### src/rtl/keypad_entry_if.sv
// Keypad scanner bus: row drive / column sense plus the entry results.
interface keypad_entry_if;
  logic [3:0]  row;
  logic [3:0]  col;
  logic [15:0] value;
  logic [2:0]  digits;
  logic        key_valid;
  logic [3:0]  key_code;
  logic [15:0] entry;
  logic        entry_stb;

  // Scanner side: drives rows and results, senses columns.
  modport master (
    output row,
    input  col,
    output value,
    output digits,
    output key_valid,
    output key_code,
    output entry,
    output entry_stb
  );

  // Keypad / consumer side: returns columns, observes everything else.
  modport slave (
    input  row,
    output col,
    input  value,
    input  digits,
    input  key_valid,
    input  key_code,
    input  entry,
    input  entry_stb
  );
endinterface

### src/rtl/keypad_entry.sv
// Scanned 4x4 keypad reader: row scan, frame debounce, key decode and a
// 4-digit decimal entry register with clear, backspace and commit.
module keypad_entry #(
  parameter int unsigned SCAN_DIV = 66_666,
  parameter int unsigned DEBOUNCE = 4
) (
  input  logic           clk,
  input  logic           rst,
  keypad_entry_if.master bus
);

  localparam int unsigned CNT_W = (SCAN_DIV > 0) ? $clog2(SCAN_DIV + 1) : 1;
  localparam int unsigned DB_W  = 4;
  localparam int unsigned VAL_W = 16;
  localparam int unsigned WIDE_W = VAL_W + 1;

  localparam logic [CNT_W-1:0] SCAN_TC = CNT_W'(SCAN_DIV);
  localparam logic [DB_W-1:0]  DB_TC   = DB_W'(DEBOUNCE);

  // Debounce states
  localparam logic [0:0] ARMED = 1'b0;
  localparam logic [0:0] HELD  = 1'b1;

  // Frame result, encoded as a saturating count of low column bits
  localparam logic [1:0] RES_NONE   = 2'd0;
  localparam logic [1:0] RES_SINGLE = 2'd1;
  localparam logic [1:0] RES_MULTI  = 2'd2;

  localparam logic [3:0] KEY_A    = 4'd10;
  localparam logic [3:0] KEY_B    = 4'd11;
  localparam logic [3:0] KEY_HASH = 4'd15;

  // Physical position to key code
  function automatic logic [3:0] key_lookup(input logic [1:0] r, input logic [1:0] c);
    logic [3:0] k;
    case ({r, c})
      4'h0:    k = 4'd1;
      4'h1:    k = 4'd2;
      4'h2:    k = 4'd3;
      4'h3:    k = 4'd10;
      4'h4:    k = 4'd4;
      4'h5:    k = 4'd5;
      4'h6:    k = 4'd6;
      4'h7:    k = 4'd11;
      4'h8:    k = 4'd7;
      4'h9:    k = 4'd8;
      4'hA:    k = 4'd9;
      4'hB:    k = 4'd12;
      4'hC:    k = 4'd14;
      4'hD:    k = 4'd0;
      4'hE:    k = 4'd15;
      default: k = 4'd13;
    endcase
    return k;
  endfunction

  logic [CNT_W-1:0] scan_cnt;
  logic [1:0]       row_idx;
  logic [3:0]       row_q;
  logic             tick_c;
  logic             frame_end_c;

  logic [1:0]       lows_acc;
  logic [3:0]       code_acc;

  logic [3:0]       low_c;
  logic [2:0]       row_low_cnt_c;
  logic [1:0]       row_sat_c;
  logic [1:0]       col_idx_c;
  logic [3:0]       row_code_c;
  logic [2:0]       sum_c;
  logic [1:0]       frame_lows_c;
  logic [3:0]       frame_code_c;

  logic [0:0]       state, state_n;
  logic [3:0]       cand, cand_n;
  logic [DB_W-1:0]  cnt, cnt_n;
  logic [DB_W-1:0]  rcnt, rcnt_n;
  logic [DB_W-1:0]  cnt_inc_c;
  logic [DB_W-1:0]  rcnt_inc_c;
  logic             accept_c;

  logic [VAL_W-1:0]  value_q, value_n;
  logic [2:0]        digits_q, digits_n;
  logic              key_valid_q;
  logic [3:0]        key_code_q, key_code_n;
  logic [VAL_W-1:0]  entry_q, entry_n;
  logic              entry_stb_q, entry_stb_n;
  logic [WIDE_W-1:0] append_c;

  assign tick_c      = (scan_cnt == SCAN_TC);
  assign frame_end_c = tick_c && (row_idx == 2'd3);

  // Row dwell counter, row index and registered one-hot-low row drive
  always_ff @(posedge clk or posedge rst) begin
    if (rst) begin
      scan_cnt <= '0;
      row_idx  <= 2'd0;
      row_q    <= 4'b1110;
    end else if (tick_c) begin
      scan_cnt <= '0;
      row_idx  <= row_idx + 2'd1;
      row_q    <= ~(4'b0001 << (row_idx + 2'd1));
    end else begin
      scan_cnt <= scan_cnt + 1'b1;
    end
  end

  // Decode the columns of the row currently being driven
  always_comb begin
    low_c         = ~bus.col;
    row_low_cnt_c = 3'(low_c[0]) + 3'(low_c[1]) + 3'(low_c[2]) + 3'(low_c[3]);
    row_sat_c     = (row_low_cnt_c >= 3'd2) ? RES_MULTI : row_low_cnt_c[1:0];
    if (low_c[0])      col_idx_c = 2'd0;
    else if (low_c[1]) col_idx_c = 2'd1;
    else if (low_c[2]) col_idx_c = 2'd2;
    else               col_idx_c = 2'd3;
    row_code_c = key_lookup(row_idx, col_idx_c);
  end

  // Fold the current row into the running frame result
  always_comb begin
    sum_c        = 3'(lows_acc) + 3'(row_sat_c);
    frame_lows_c = (sum_c >= 3'd2) ? RES_MULTI : sum_c[1:0];
    frame_code_c = (lows_acc != RES_NONE) ? code_acc : row_code_c;
  end

  // Frame accumulator, restarted after each frame end
  always_ff @(posedge clk or posedge rst) begin
    if (rst) begin
      lows_acc <= RES_NONE;
      code_acc <= 4'd0;
    end else if (tick_c) begin
      lows_acc <= frame_end_c ? RES_NONE : frame_lows_c;
      code_acc <= frame_end_c ? 4'd0 : frame_code_c;
    end
  end

  // Debounce state register
  always_ff @(posedge clk or posedge rst) begin
    if (rst) begin
      state <= ARMED;
      cand  <= 4'd0;
      cnt   <= '0;
      rcnt  <= '0;
    end else begin
      state <= state_n;
      cand  <= cand_n;
      cnt   <= cnt_n;
      rcnt  <= rcnt_n;
    end
  end

  // Debounce next state, evaluated once per frame end
  always_comb begin
    state_n    = state;
    cand_n     = cand;
    cnt_n      = cnt;
    rcnt_n     = rcnt;
    accept_c   = 1'b0;
    cnt_inc_c  = (frame_code_c == cand) ? cnt + 1'b1 : DB_W'(1);
    rcnt_inc_c = rcnt + 1'b1;
    if (frame_end_c) begin
      case (state)
        ARMED: begin
          if (frame_lows_c == RES_SINGLE) begin
            cand_n = frame_code_c;
            if (cnt_inc_c >= DB_TC) begin
              accept_c = 1'b1;
              state_n  = HELD;
              cnt_n    = '0;
              rcnt_n   = '0;
            end else begin
              cnt_n = cnt_inc_c;
            end
          end else begin
            cnt_n = '0;
          end
        end
        default: begin
          if (frame_lows_c == RES_NONE) begin
            if (rcnt_inc_c >= DB_TC) begin
              state_n = ARMED;
              cnt_n   = '0;
              rcnt_n  = '0;
            end else begin
              rcnt_n = rcnt_inc_c;
            end
          end else begin
            rcnt_n = '0;
          end
        end
      endcase
    end
  end

  // Entry datapath: apply the accepted key to value/digits/entry
  always_comb begin
    value_n     = value_q;
    digits_n    = digits_q;
    entry_n     = entry_q;
    entry_stb_n = 1'b0;
    key_code_n  = key_code_q;
    append_c    = WIDE_W'(value_q) * WIDE_W'(10) + WIDE_W'(cand_n);
    if (accept_c) begin
      key_code_n = cand_n;
      if (cand_n <= 4'd9) begin
        if (digits_q < 3'd4) begin
          value_n  = VAL_W'(append_c);
          digits_n = digits_q + 3'd1;
        end
      end else if (cand_n == KEY_A) begin
        value_n  = '0;
        digits_n = 3'd0;
      end else if (cand_n == KEY_B) begin
        if (digits_q != 3'd0) begin
          value_n  = value_q / VAL_W'(10);
          digits_n = digits_q - 3'd1;
        end
      end else if (cand_n == KEY_HASH) begin
        entry_n     = value_q;
        entry_stb_n = 1'b1;
        value_n     = '0;
        digits_n    = 3'd0;
      end
    end
  end

  // Registered entry outputs and key pulse
  always_ff @(posedge clk or posedge rst) begin
    if (rst) begin
      value_q     <= '0;
      digits_q    <= 3'd0;
      key_valid_q <= 1'b0;
      key_code_q  <= 4'd0;
      entry_q     <= '0;
      entry_stb_q <= 1'b0;
    end else begin
      value_q     <= value_n;
      digits_q    <= digits_n;
      key_valid_q <= accept_c;
      key_code_q  <= key_code_n;
      entry_q     <= entry_n;
      entry_stb_q <= entry_stb_n;
    end
  end

  assign bus.row       = row_q;
  assign bus.value     = value_q;
  assign bus.digits    = digits_q;
  assign bus.key_valid = key_valid_q;
  assign bus.key_code  = key_code_q;
  assign bus.entry     = entry_q;
  assign bus.entry_stb = entry_stb_q;

endmodule
### src/flat_wrapper.sv
// flat-port wrapper written by rule: the top's interface ports become plain ports
module keypad_entry_flat 
#(
  parameter int unsigned SCAN_DIV = 66_666,
  parameter int unsigned DEBOUNCE = 4
)
  (clk, rst, bus_row, bus_col, bus_value, bus_digits, bus_key_valid, bus_key_code, bus_entry, bus_entry_stb);
  keypad_entry_if bus_i ();
  input  logic clk;
  input  logic rst;
  output wire logic [$bits(bus_i.row)-1:0] bus_row;
  input wire logic [$bits(bus_i.col)-1:0] bus_col;
  output wire logic [$bits(bus_i.value)-1:0] bus_value;
  output wire logic [$bits(bus_i.digits)-1:0] bus_digits;
  output wire logic [$bits(bus_i.key_valid)-1:0] bus_key_valid;
  output wire logic [$bits(bus_i.key_code)-1:0] bus_key_code;
  output wire logic [$bits(bus_i.entry)-1:0] bus_entry;
  output wire logic [$bits(bus_i.entry_stb)-1:0] bus_entry_stb;
  assign bus_row = bus_i.row;
  assign bus_i.col = bus_col;
  assign bus_value = bus_i.value;
  assign bus_digits = bus_i.digits;
  assign bus_key_valid = bus_i.key_valid;
  assign bus_key_code = bus_i.key_code;
  assign bus_entry = bus_i.entry;
  assign bus_entry_stb = bus_i.entry_stb;
  keypad_entry #(.SCAN_DIV(SCAN_DIV), .DEBOUNCE(DEBOUNCE)) u_core (.clk(clk), .rst(rst), .bus(bus_i));
endmodule
### config.mk
export PLATFORM = ihp-sg13g2
export DESIGN_NAME = keypad_entry_flat
export DESIGN_NICKNAME = d
export VERILOG_FILES = /design/src/rtl/keypad_entry_if.sv /design/src/rtl/keypad_entry.sv /design/src/flat_wrapper.sv
export SDC_FILE = /design/constraint.sdc
export NUM_CORES = 1
export LEC_CHECK = 0
export ABC_CLOCK_PERIOD_IN_PS = 3000
export BUFFER_PORTS_ARGS = -buffer_cell sg13g2_buf_4
export CAP_MARGIN = 30
export CORE_MARGIN = 20
export CORE_UTILIZATION = 45
export DETAILED_ROUTE_END_ITERATION = 10
export GPL_TIMING_DRIVEN = 1
export PLACE_DENSITY = 0.6
export SETUP_SLACK_MARGIN = 0.02
export SLEW_MARGIN = 0
export SYNTH_ARGS = -nofsm -noshare
export SYNTH_HDL_FRONTEND = slang
export SYNTH_SLANG_ARGS = --single-unit
### constraint.sdc
create_clock -name clk -period 3 [get_ports clk]
set_input_delay 0.3 -clock clk [delete_from_list [all_inputs] [get_ports clk]]
set_output_delay 0.3 -clock clk [all_outputs]
set_load 0.05 [all_outputs]
==> flow_metrics.env, run 1 <==
export IMPL_status="complete, but fails checks"
export IMPL_violations="fanout limit"
export IMPL_portBuffers=50
export IMPL_critPathRequiredTime_ns=3.17
export IMPL_drt_iter0_markers=352
export IMPL_max_slew_worst_pin_slew_ns=0.430
export IMPL_hp_class="primary input to flip-flop"
export IMPL_htreeDepth=4
export IMPL_cp_start_kind="flip-flop"
export IMPL_path_class="flip-flop to flip-flop"
export IMPL_cts_tree="built"
export IMPL_pin_count=51
export IMPL_final_common_cell="buf_1"
export IMPL_wirelength_um=27600
export IMPL_worst_slack_ns=0.207
export IMPL_grt_max_degree=17
export IMPL_row_count=44
export IMPL_dr_pass1_iters=5
export IMPL_critical_path_startpoint="u_core.bus.value[13]"
export IMPL_place_area_um2=13600
export IMPL_track_usage_pct=8.33
export IMPL_drv_slew=0
export IMPL_hold_viol=0
export IMPL_min_period_ns=2.79
export IMPL_crit_fanout=8
export IMPL_post_dp_hpwl_um=21600
export IMPL_grt_pass1_wl_um=44300
export IMPL_final_area_um2=14600
export IMPL_slew_headroom_pct=82.9
export IMPL_grt_pass1_vias=7198
export IMPL_finalSetupTns_ns=0
export IMPL_synth_cell_types=38
export IMPL_area_growth_synth_to_final_pct=13.7
export IMPL_power_density_nw_per_um2=179
export IMPL_clkSlewWorstSetupHoldPaths_ns=0.03
export IMPL_leakage_nw=908
export IMPL_wl_metal2_um=13700
export IMPL_r2r_slack_ns=0.21
export IMPL_cts_root_buf="buf_8"
export IMPL_metal4WireLength_um=734
export IMPL_drc=0
export IMPL_synth_fp_nets=997
export IMPL_fanout_violations=1
export IMPL_wire_per_inst_um=24.7
export IMPL_dp_cells=1076
export IMPL_post_synth_cell_area_avg_um2=13.0
export IMPL_reg2reg_from="u_core.bus.value[13]"
export IMPL_final_util_pct=52.2
export IMPL_peakVddDrop_v=0.00812
export IMPL_pre_cts_ws_ns=0.0257
export IMPL_p_total_mw=2.62
export IMPL_final_cell_mix="buf_1, nor2_1, o21ai_1"
export IMPL_hold_ws_ns=0.283
export IMPL_layout_cells_non_filler=1119
export IMPL_cts_buffers=17
export IMPL_final_nets=1126
export IMPL_yosysSeqAreaShare_pct=30.1
export IMPL_maxCapViolCount=0
export IMPL_clockBufferDepth=2
export IMPL_grt_antenna_before_repair=0
export IMPL_netlist_area_um2=12900
export IMPL_synth_warnings=1
export IMPL_endpoint_kind="flip-flop"
export IMPL_cts_sinks=79
export IMPL_antenna_cells=0
export IMPL_arrival_ns=2.97
export IMPL_tap_cells=0
export IMPL_die_h_um=209
export IMPL_hp_start="bus_col[2]"
export IMPL_synth_seq_cells=79
export IMPL_drive_above_1_share_pct=10.6
export IMPL_grt_ovfl_total=0
export IMPL_fmax_ghz=0.358
export IMPL_syn_inst=991
export IMPL_die_w_um=209
export IMPL_postRouteAntennaNets=0
export IMPL_gp_congestion=0.511
export IMPL_holdPathStages=4
export IMPL_ff2ff_path_depth=20
export IMPL_finalSetupViolCount=0
export IMPL_vias=7260
export IMPL_start_util_pct=45.9
export IMPL_routed_via_density=6.49
export IMPL_dieArea_um2=43700
export IMPL_rsz0062_at_grt="true"
export IMPL_post_route_period_util_pct=93.1
export IMPL_fin_skew_ns=0.0116
export IMPL_clk_latency_ns=0.30
export IMPL_ctsHoldBuffers=0
export IMPL_wl_metal3_um=13200
export IMPL_core_area_um2=28000
[layer usage]
layer,vias to the layer above,global-route usage [%],share of wire [%]
Metal2,3359,19.8,50
Metal5,-,0,0
Metal4,0,0,2.7
Metal1,3753,-,-
Metal3,148,14.1,48
[registers in the layout, summed over array words and instances, names as in the netlist, 2 cells and up]
signal	count
u_core.cand	4
u_core.row_idx	2
u_core.bus.key_code	4
u_core.cnt	2
u_core.scan_cnt	17
u_core.lows_acc	2
u_core.bus.row	4
u_core.rcnt	2
u_core.bus.digits	3
u_core.code_acc	4
u_core.bus.value	16
u_core.bus.entry	16
[report_power, final]
part           internal, mW  total (mW)  switching [mW]
Clock                 0.798        1.14           0.342
Combinational        0.0201      0.0612          0.0410
Sequential             1.41        1.42         0.00310
[repair_timing]
| action | in CTS | in global routing |
|---|---|---|
| pin swaps | 0 | 11 |
| gates resized for setup | 1 | 21 |
| endpoints found under the setup margin | 1 | 8 |
| setup buffers | 0 | 25 |
[critical path, stage by stage, from the launching register on]
cell and delay, ns:
dfrbpq_2 0.23, buf_4 0.13, nand2b_1 0.11, nor2_1 0.06, a221oi_1 0.15, a22oi_1 0.13
buf_2 0.14, buf_1 0.11, or4_1 0.19, and4_1 0.13, a221oi_1 0.20, nand3b_1 0.11
a21o_2 0.16, buf_4 0.13, buf_1 0.11, nor2_1 0.05, o21ai_1 0.09, nand2_1 0.07
a221oi_1 0.14, a221oi_1 0.13, a21oi_1 0.09
[worst paths after layout]
kind,endpoint
max,u_core.bus.value[0]
min in group asynchronous,u_core.scan_cnt[7]
min reg2reg,u_core.code_acc[2]
min,u_core.lows_acc[1]
max in group asynchronous,u_core.bus.entry[9]
max reg2reg,u_core.bus.value[0]
[logic make-up after synthesis]
family / synth area share, %
buf+inv: 9.67
simple gates: 29.0
mux: 3.10
flops: 30.1
xor+xnor: 7.11
compound gates: 21.0
[cells in the mapped netlist]
cell	n	area, um^2
and4_1	6	87.1
nor2b_1	7	63.5
and2_1	21	191
nand2_2	1	10.9
a21oi_2	1	14.5
dfrbpq_1	79	3870
nor4_1	8	87.1
nor4_2	4	87.1
a22oi_1	30	325
or3_2	1	14.5
or3_1	4	50.8
nor3_2	2	32.7
and3_1	11	140
nand2_1	91	660
buf_8	10	236
inv_2	3	21.8
nor2_2	1	10.9
xor2_1	14	203
nand4_1	17	185
nand3_1	36	327
inv_1	44	240
xnor2_1	49	711
a221oi_1	33	479
or4_1	6	87.1
nand2b_2	1	14.5
buf_2	27	245
nor2b_2	3	38.1
nor2_1	110	798
mux2_1	22	399
nand2b_1	30	272
buf_1	57	414
o21ai_1	109	989
or2_1	15	136
nor3_1	27	245
a21oi_1	68	617
buf_4	6	87.1
a21o_1	22	279
nand3b_1	15	191
[layout make-up]
type                       instances  area (um^2)
clock buffer                      17          749
timing repair buffer             210         1940
fill                            1683        13400
multi-input combinational        765         7790
inverter                          47          261
clock inverter                     1         5.44
sequential                        79         3880
No activity file was read; power rests on OpenSTA's default activity.
==> inputs of run 2 (changes only) <==
--- a/config.mk
+++ b/config.mk
@@ -12,7 +12,7 @@
 export CORE_UTILIZATION = 45
 export DETAILED_ROUTE_END_ITERATION = 10
 export GPL_TIMING_DRIVEN = 1
-export PLACE_DENSITY = 0.6
+export PLACE_DENSITY = 0.62
 export SETUP_SLACK_MARGIN = 0.02
 export SLEW_MARGIN = 0
 export SYNTH_ARGS = -nofsm -noshare
==> run 2 against run 1 <==
  * The run still ends with fanout limit unresolved
  * Power hardly changed
  * Die area stayed put
  * Maximum frequency is 0.87% lower
  * Routed wire length is 1.9% higher
  * Critical path type unchanged
  * Clock-buffer cell count stayed put
  * Sequential power hardly changed
  * Final area hardly changed
  * Highest routed layer is now Metal5
  * Non-clock buffer count is 1 higher
  * Worst hold slack worse by 0.026 ns
==> flow_metrics.env, run 2 (same netlist as run 1, synthesis figures left out) <==
export IMPL_crit_fanout=7
export IMPL_post_route_period_util_pct=93.9
export IMPL_worst_slack_ns=0.183
export IMPL_cts_sinks=79
export IMPL_track_usage_pct=8.53
export IMPL_status="complete, but fails checks"
export IMPL_cp_start_kind="flip-flop"
export IMPL_slowest_stage="dfrbpq_1"
export IMPL_wl_metal3_um=13400
export IMPL_dr_pass1_iters=5
export IMPL_leakage_nw=902
export IMPL_cts_tree="built"
export IMPL_dieArea_um2=43700
export IMPL_tap_cells=0
export IMPL_core_area_um2=28000
export IMPL_hold_viol=0
export IMPL_critPathRequiredTime_ns=3.17
export IMPL_die_w_um=209
export IMPL_routed_via_density=6.61
export IMPL_max_slew_worst_pin_slew_ns=0.446
export IMPL_fin_skew_ns=0.00696
export IMPL_wire_per_inst_um=25.1
export IMPL_crit_top_cell="buf_2"
export IMPL_combPwrFrac_pct=2.3
export IMPL_cts_buffers=17
export IMPL_final_nets=1127
export IMPL_clockBufferDepth=2
export IMPL_slew_headroom_pct=82.2
export IMPL_largest_register_ffs=17
export IMPL_intPower_mw=2.23
export IMPL_fanout_violations=1
export IMPL_ff2ff_path_depth=21
export IMPL_die_h_um=209
export IMPL_pin_count=51
export IMPL_clk_latency_ns=0.30
export IMPL_wl_metal2_um=13800
export IMPL_wirelength_um=28100
export IMPL_path_class="flip-flop to flip-flop"
export IMPL_pre_cts_ws_ns=0.0331
export IMPL_p_sw_share_pct=14.8
export IMPL_n_fill_cell=1694
export IMPL_cts_root_buf="buf_8"
export IMPL_ctsHoldBuffers=0
export IMPL_grt_max_degree=17
export IMPL_violations="fanout limit"
export IMPL_gp_congestion=0.512
export IMPL_vias=7403
export IMPL_grt_ovfl_total=0
export IMPL_max_stage_delay_ns=0.20
export IMPL_area_growth_synth_to_final_pct=13.8
export IMPL_post_dp_hpwl_um=21800
export IMPL_arrival_ns=2.99
export IMPL_grt_pass1_wl_um=45300
export IMPL_endpoint_kind="flip-flop"
export IMPL_path_cells="buf_1, nand2b_1, nor2_1, a221oi_1, a22oi_1, buf_2, buf_2, buf_1, nor2_1, a221oi_1, buf_2, and2_1, a21o_1, a22oi_1, buf_2, xnor2_1, a21oi_1, o21ai_1, a221oi_1, nand3b_1, a21oi_1"
export IMPL_metal4WireLength_um=856
export IMPL_r2r_slack_ns=0.18
export IMPL_grt_antenna_before_repair=0
export IMPL_portBuffers=50
export IMPL_drive_above_1_share_pct=10.4
export IMPL_htreeDepth=4
export IMPL_final_common_cell="buf_1"
export IMPL_postRouteAntennaNets=0
export IMPL_p_total_mw=2.62
export IMPL_antenna_cells=0
export IMPL_switchingPower_mw=0.386
export IMPL_reg2reg_to="u_core.bus.value[0]"
export IMPL_final_cell_mix="buf_1, nor2_1, o21ai_1"
export IMPL_start_util_pct=45.9
export IMPL_reg2reg_from="u_core.bus.value[15]"
export IMPL_clkSlewWorstSetupHoldPaths_ns=0.03
export IMPL_maxCapViolCount=0
export IMPL_pwr_share_clk_pct=43.6
export IMPL_row_count=44
export IMPL_finalSetupViolCount=0
export IMPL_drt_iter0_markers=366
export IMPL_hp_class="primary input to asynchronous set/reset pin"
export IMPL_drv_slew=0
export IMPL_seqPwrFrac_pct=54.1
export IMPL_fmax_ghz=0.355
export IMPL_peakVddDrop_v=0.0104
export IMPL_grt_pass1_vias=7372
export IMPL_power_density_nw_per_um2=179
export IMPL_drc=0
export IMPL_min_period_ns=2.82
export IMPL_top_register="u_core.scan_cnt"
run 2: changes by cell type in the layout (fill, tap and decap cells not counted), sizes merged:
cell  delta
buf      +1
run 2: worst max-delay path by stage:
stage | slack [ns] | endpoint | from | depth (start not counted)
floorplan | 0.30 | u_core.bus.value[0] | u_core.bus.value[13] | 20
global placement | 0.11 | u_core.bus.value[0] | u_core.bus.value[14] | 21
detailed placement | 0.03 | u_core.bus.value[0] | u_core.bus.value[14] | 17
CTS | 0.04 | u_core.bus.value[0] | u_core.bus.value[14] | 21
global route | -0.02 | u_core.bus.value[0] | u_core.bus.value[14] | 23
finish | 0.18 | u_core.bus.value[0] | u_core.bus.value[15] | 21
run 2: cell type report:
type | count | area [um^2] | area share [%]
Clock inverter | 1 | 5.44 | 0.0372
Clock buffer | 17 | 749 | 5.12
Inverter | 47 | 261 | 1.79
Sequential cell | 79 | 3870 | 26.5
Timing Repair Buffer | 211 | 1980 | 13.5
Multi-Input combinational cell | 765 | 7760 | 53.0
run 2: what timing repair did:
item                                    4_1_cts  5_1_grt
endpoints found under the setup margin        1        8
gates resized for setup                       0       10
setup buffers                                 1       29
cloned                                        0        0
pin swaps                                     1       13
run 2: power by group through the flow:
stage	Sequential (mW)	Clock (mW)	Combinational, mW
6_report	1.42	1.14	0.0598
5_1_grt	1.42	1.20	0.0664
2_1_floorplan	1.43	0	0.0410
3_5_place_dp	1.43	0	0.0594
3_3_place_gp	1.43	0	0.0598
4_1_cts	1.42	1.16	0.0597
run 2: stage by stage:
step	utilization, %	cell area, um^2	hold WS (ns)	instances	TNS [ns]
4_1_cts	51.3	14400	0.250	1091	0
5_1_grt	52.2	14600	0.255	1120	-0.0176
3_5_place_dp	48.5	13600	0.276	1072	0
2_1_floorplan	-	12900	0.263	991	0
6_report	52.2	14600	0.257	1120	0
3_3_place_gp	48.5	13600	0.276	1072	0
run 2: per-layer routing:
metal   vias up  global-route usage [%]  part of all wire (%)
Metal5        -                  0.0709                  0.31
Metal2     3445                    20.0                    49
Metal3      197                    14.6                    48
Metal4        4                  0.0302                   3.0
Metal1     3757                       -                     -
run 2: critical path, delay by kind of cell (launching register included):
kind                      cells  cell delay, ns
AOI/OAI and AO/OA             9            1.05
xor gates and xnor gates      1            0.10
and+or+nand+nor               5            0.55
buffers and inverters         6            0.78
DFF                           1            0.20
==> inputs of run 3 (changes only) <==
--- a/config.mk
+++ b/config.mk
@@ -8,11 +8,13 @@
 export ABC_CLOCK_PERIOD_IN_PS = 3000
 export BUFFER_PORTS_ARGS = -buffer_cell sg13g2_buf_4
 export CAP_MARGIN = 30
+export CELL_PAD_IN_SITES_DETAIL_PLACEMENT = 0
+export CELL_PAD_IN_SITES_GLOBAL_PLACEMENT = 2
 export CORE_MARGIN = 20
-export CORE_UTILIZATION = 45
+export CORE_UTILIZATION = 39
 export DETAILED_ROUTE_END_ITERATION = 10
 export GPL_TIMING_DRIVEN = 1
-export PLACE_DENSITY = 0.62
+export PLACE_DENSITY = 0.81
 export SETUP_SLACK_MARGIN = 0.02
 export SLEW_MARGIN = 0
 export SYNTH_ARGS = -nofsm -noshare
==> run 3 against run 2 <==
  * The flow still finishes with violations (fanout limit)
  * Core utilization shrank 6.4 points
  * Final area grew 0.74%
  * Combinational power grew 3.8%
  * Sequential power is essentially flat
  * Flip-flop and latch count is the same
  * Power is essentially flat
  * Via count shrank 0.53%
  * Clock power is essentially flat
  * Critical path type unchanged
  * Largest power group unchanged
==> flow_metrics.env, run 3 (same netlist as run 1, synthesis figures left out) <==
export IMPL_slew_headroom_pct=83.7
export IMPL_fanout_violations=1
export IMPL_peakVddDrop_v=0.00369
export IMPL_maxCapViolCount=0
export IMPL_drive_above_1_share_pct=11.4
export IMPL_r2r_slack_ns=0.22
export IMPL_reg2reg_to="u_core.bus.value[0]"
export IMPL_grt_antenna_before_repair=0
export IMPL_area_growth_synth_to_final_pct=14.6
export IMPL_critical_path_startpoint="u_core.bus.value[14]"
export IMPL_dr_pass1_iters=4
export IMPL_wire_per_inst_um=25.9
export IMPL_grt_pass1_wl_um=46200
export IMPL_start_util_pct=40.0
export IMPL_critPathRequiredTime_ns=3.17
export IMPL_violations="fanout limit"
export IMPL_antenna_cells=0
export IMPL_gp_congestion=0.491
export IMPL_pin_count=51
export IMPL_p_total_mw=2.62
export IMPL_min_period_ns=2.78
export IMPL_finalSetupTns_ns=0
export IMPL_n_fill_cell=2009
export IMPL_core_area_um2=32100
export IMPL_cts_root_buf="buf_8"
export IMPL_tap_cells=0
export IMPL_cts_sinks=79
export IMPL_routed_via_density=6.53
export IMPL_pre_cts_ws_ns=0.0155
export IMPL_grt_pass1_vias=7389
export IMPL_status="complete, but fails checks"
export IMPL_endpoint="u_core.bus.value[0]"
export IMPL_die_h_um=222
export IMPL_die_w_um=222
export IMPL_holdPathStages=2
export IMPL_drt_iter0_markers=368
export IMPL_top_register="u_core.scan_cnt"
export IMPL_fin_skew_ns=0.00586
export IMPL_cts_buffers=17
export IMPL_drv_slew=0
export IMPL_row_count=47
export IMPL_cts_tree="built"
export IMPL_slowest_stage="dfrbpq_2"
export IMPL_path_class="flip-flop to flip-flop"
export IMPL_clk_latency_ns=0.30
export IMPL_clockBufferDepth=2
export IMPL_reg2reg_from="u_core.bus.value[14]"
export IMPL_leakage_nw=1160
export IMPL_path_cells="buf_2, buf_1, nor3_1, a221oi_1, a22oi_1, buf_1, mux2_2, a221oi_1, buf_2, and3_1, a21oi_1, and2_2, or3_2, o21ai_1, a221oi_1, a221oi_1, a221oi_1, a21oi_1"
export IMPL_vias=7364
export IMPL_grt_ovfl_total=0
export IMPL_max_slew_worst_pin_slew_ns=0.410
export IMPL_power_density_nw_per_um2=178
export IMPL_portBuffers=50
export IMPL_drc=0
export IMPL_max_stage_delay_ns=0.23
export IMPL_crit_fanout=8
export IMPL_dieArea_um2=49100
export IMPL_grt_max_degree=17
export IMPL_crit_top_cell="a221oi_1"
export IMPL_final_nets=1134
export IMPL_clkSlewWorstSetupHoldPaths_ns=0.03
export IMPL_htreeDepth=4
export IMPL_arrival_ns=2.95
export IMPL_wirelength_um=29200
export IMPL_finalSetupViolCount=0
export IMPL_postRouteAntennaNets=0
export IMPL_ff2ff_path_depth=18
export IMPL_hp_class="flip-flop to flip-flop"
export IMPL_worst_slack_ns=0.217
export IMPL_post_dp_hpwl_um=22800
export IMPL_final_cell_mix="buf_1, o21ai_1, nor2_1"
export IMPL_final_util_pct=45.9
export IMPL_cp_start_kind="flip-flop"
export IMPL_post_route_period_util_pct=92.8
export IMPL_final_common_cell="buf_1"
export IMPL_fmax_ghz=0.359
export IMPL_endpoint_kind="flip-flop"
export IMPL_largest_register_ffs=17
export IMPL_hold_viol=0
export IMPL_track_usage_pct=7.95
[run 3: layout make-up]
| cell class | count | area [um^2] | area share (%) |
|---|---|---|---|
| repair buffers | 218 | 2050 | 13.9 |
| flip-flops and latches | 79 | 3880 | 26.3 |
| inverters | 47 | 261 | 1.77 |
| clock buffers | 17 | 749 | 5.08 |
| clock inverters | 1 | 5.44 | 0.0369 |
| multi-input cells | 765 | 7800 | 52.9 |
[run 3: critical path, delay by kind of cell (launching register included)]
kind | cells | cell delay, ns
multiplexers | 1 | 0.20
buffers and inverters | 4 | 0.52
AND/OR/NAND/NOR | 4 | 0.61
flip-flops | 1 | 0.23
AO/OA/AOI/OAI | 9 | 1.08
[run 3: where the power goes]
part	switching [mW]	total, mW	internal [mW]
combinational	0.0413	0.0621	0.0207
clock	0.343	1.14	0.798
sequential	0.00339	1.42	1.41
total	0.387	2.62	2.23
[run 3: through the flow]
step,hold WS (ns),area [um^2],std cells
detailed placement,0.277,13700,1083
CTS,0.259,14500,1102
global route,0.286,14700,1127
finish,0.280,14700,1127
floorplan,0.263,12900,991
global placement,0.276,13700,1083
[run 3: how the worst min path moves through the flow]
stage                       start                  to  slack, ns
2_1_floorplan   u_core.bus.row[2]   u_core.bus.row[2]       0.26
3_3_place_gp   u_core.code_acc[2]  u_core.code_acc[2]       0.28
3_5_place_dp    u_core.bus.row[2]   u_core.bus.row[2]       0.28
4_1_cts                bus_col[2]  u_core.lows_acc[1]       0.26
5_1_grt                bus_col[2]  u_core.lows_acc[1]       0.29
6_report        u_core.bus.row[2]   u_core.bus.row[2]       0.28
[run 3: routing by layer]
layer   global-route usage, %  wire length, um
Metal2                   18.7            14500
Metal3                   13.6            14000
Metal4                      0              650
Metal5                      0                8
[run 3: repair_timing]
item / in CTS / in global routing
hold buffers: 0 / 0
gates cloned: 0 / 0
hold endpoints to repair: 0 / 0
gates resized for setup: 2 / 31
pin swaps: 1 / 18
endpoints found under the setup margin: 2 / 6
setup buffers: 1 / 25
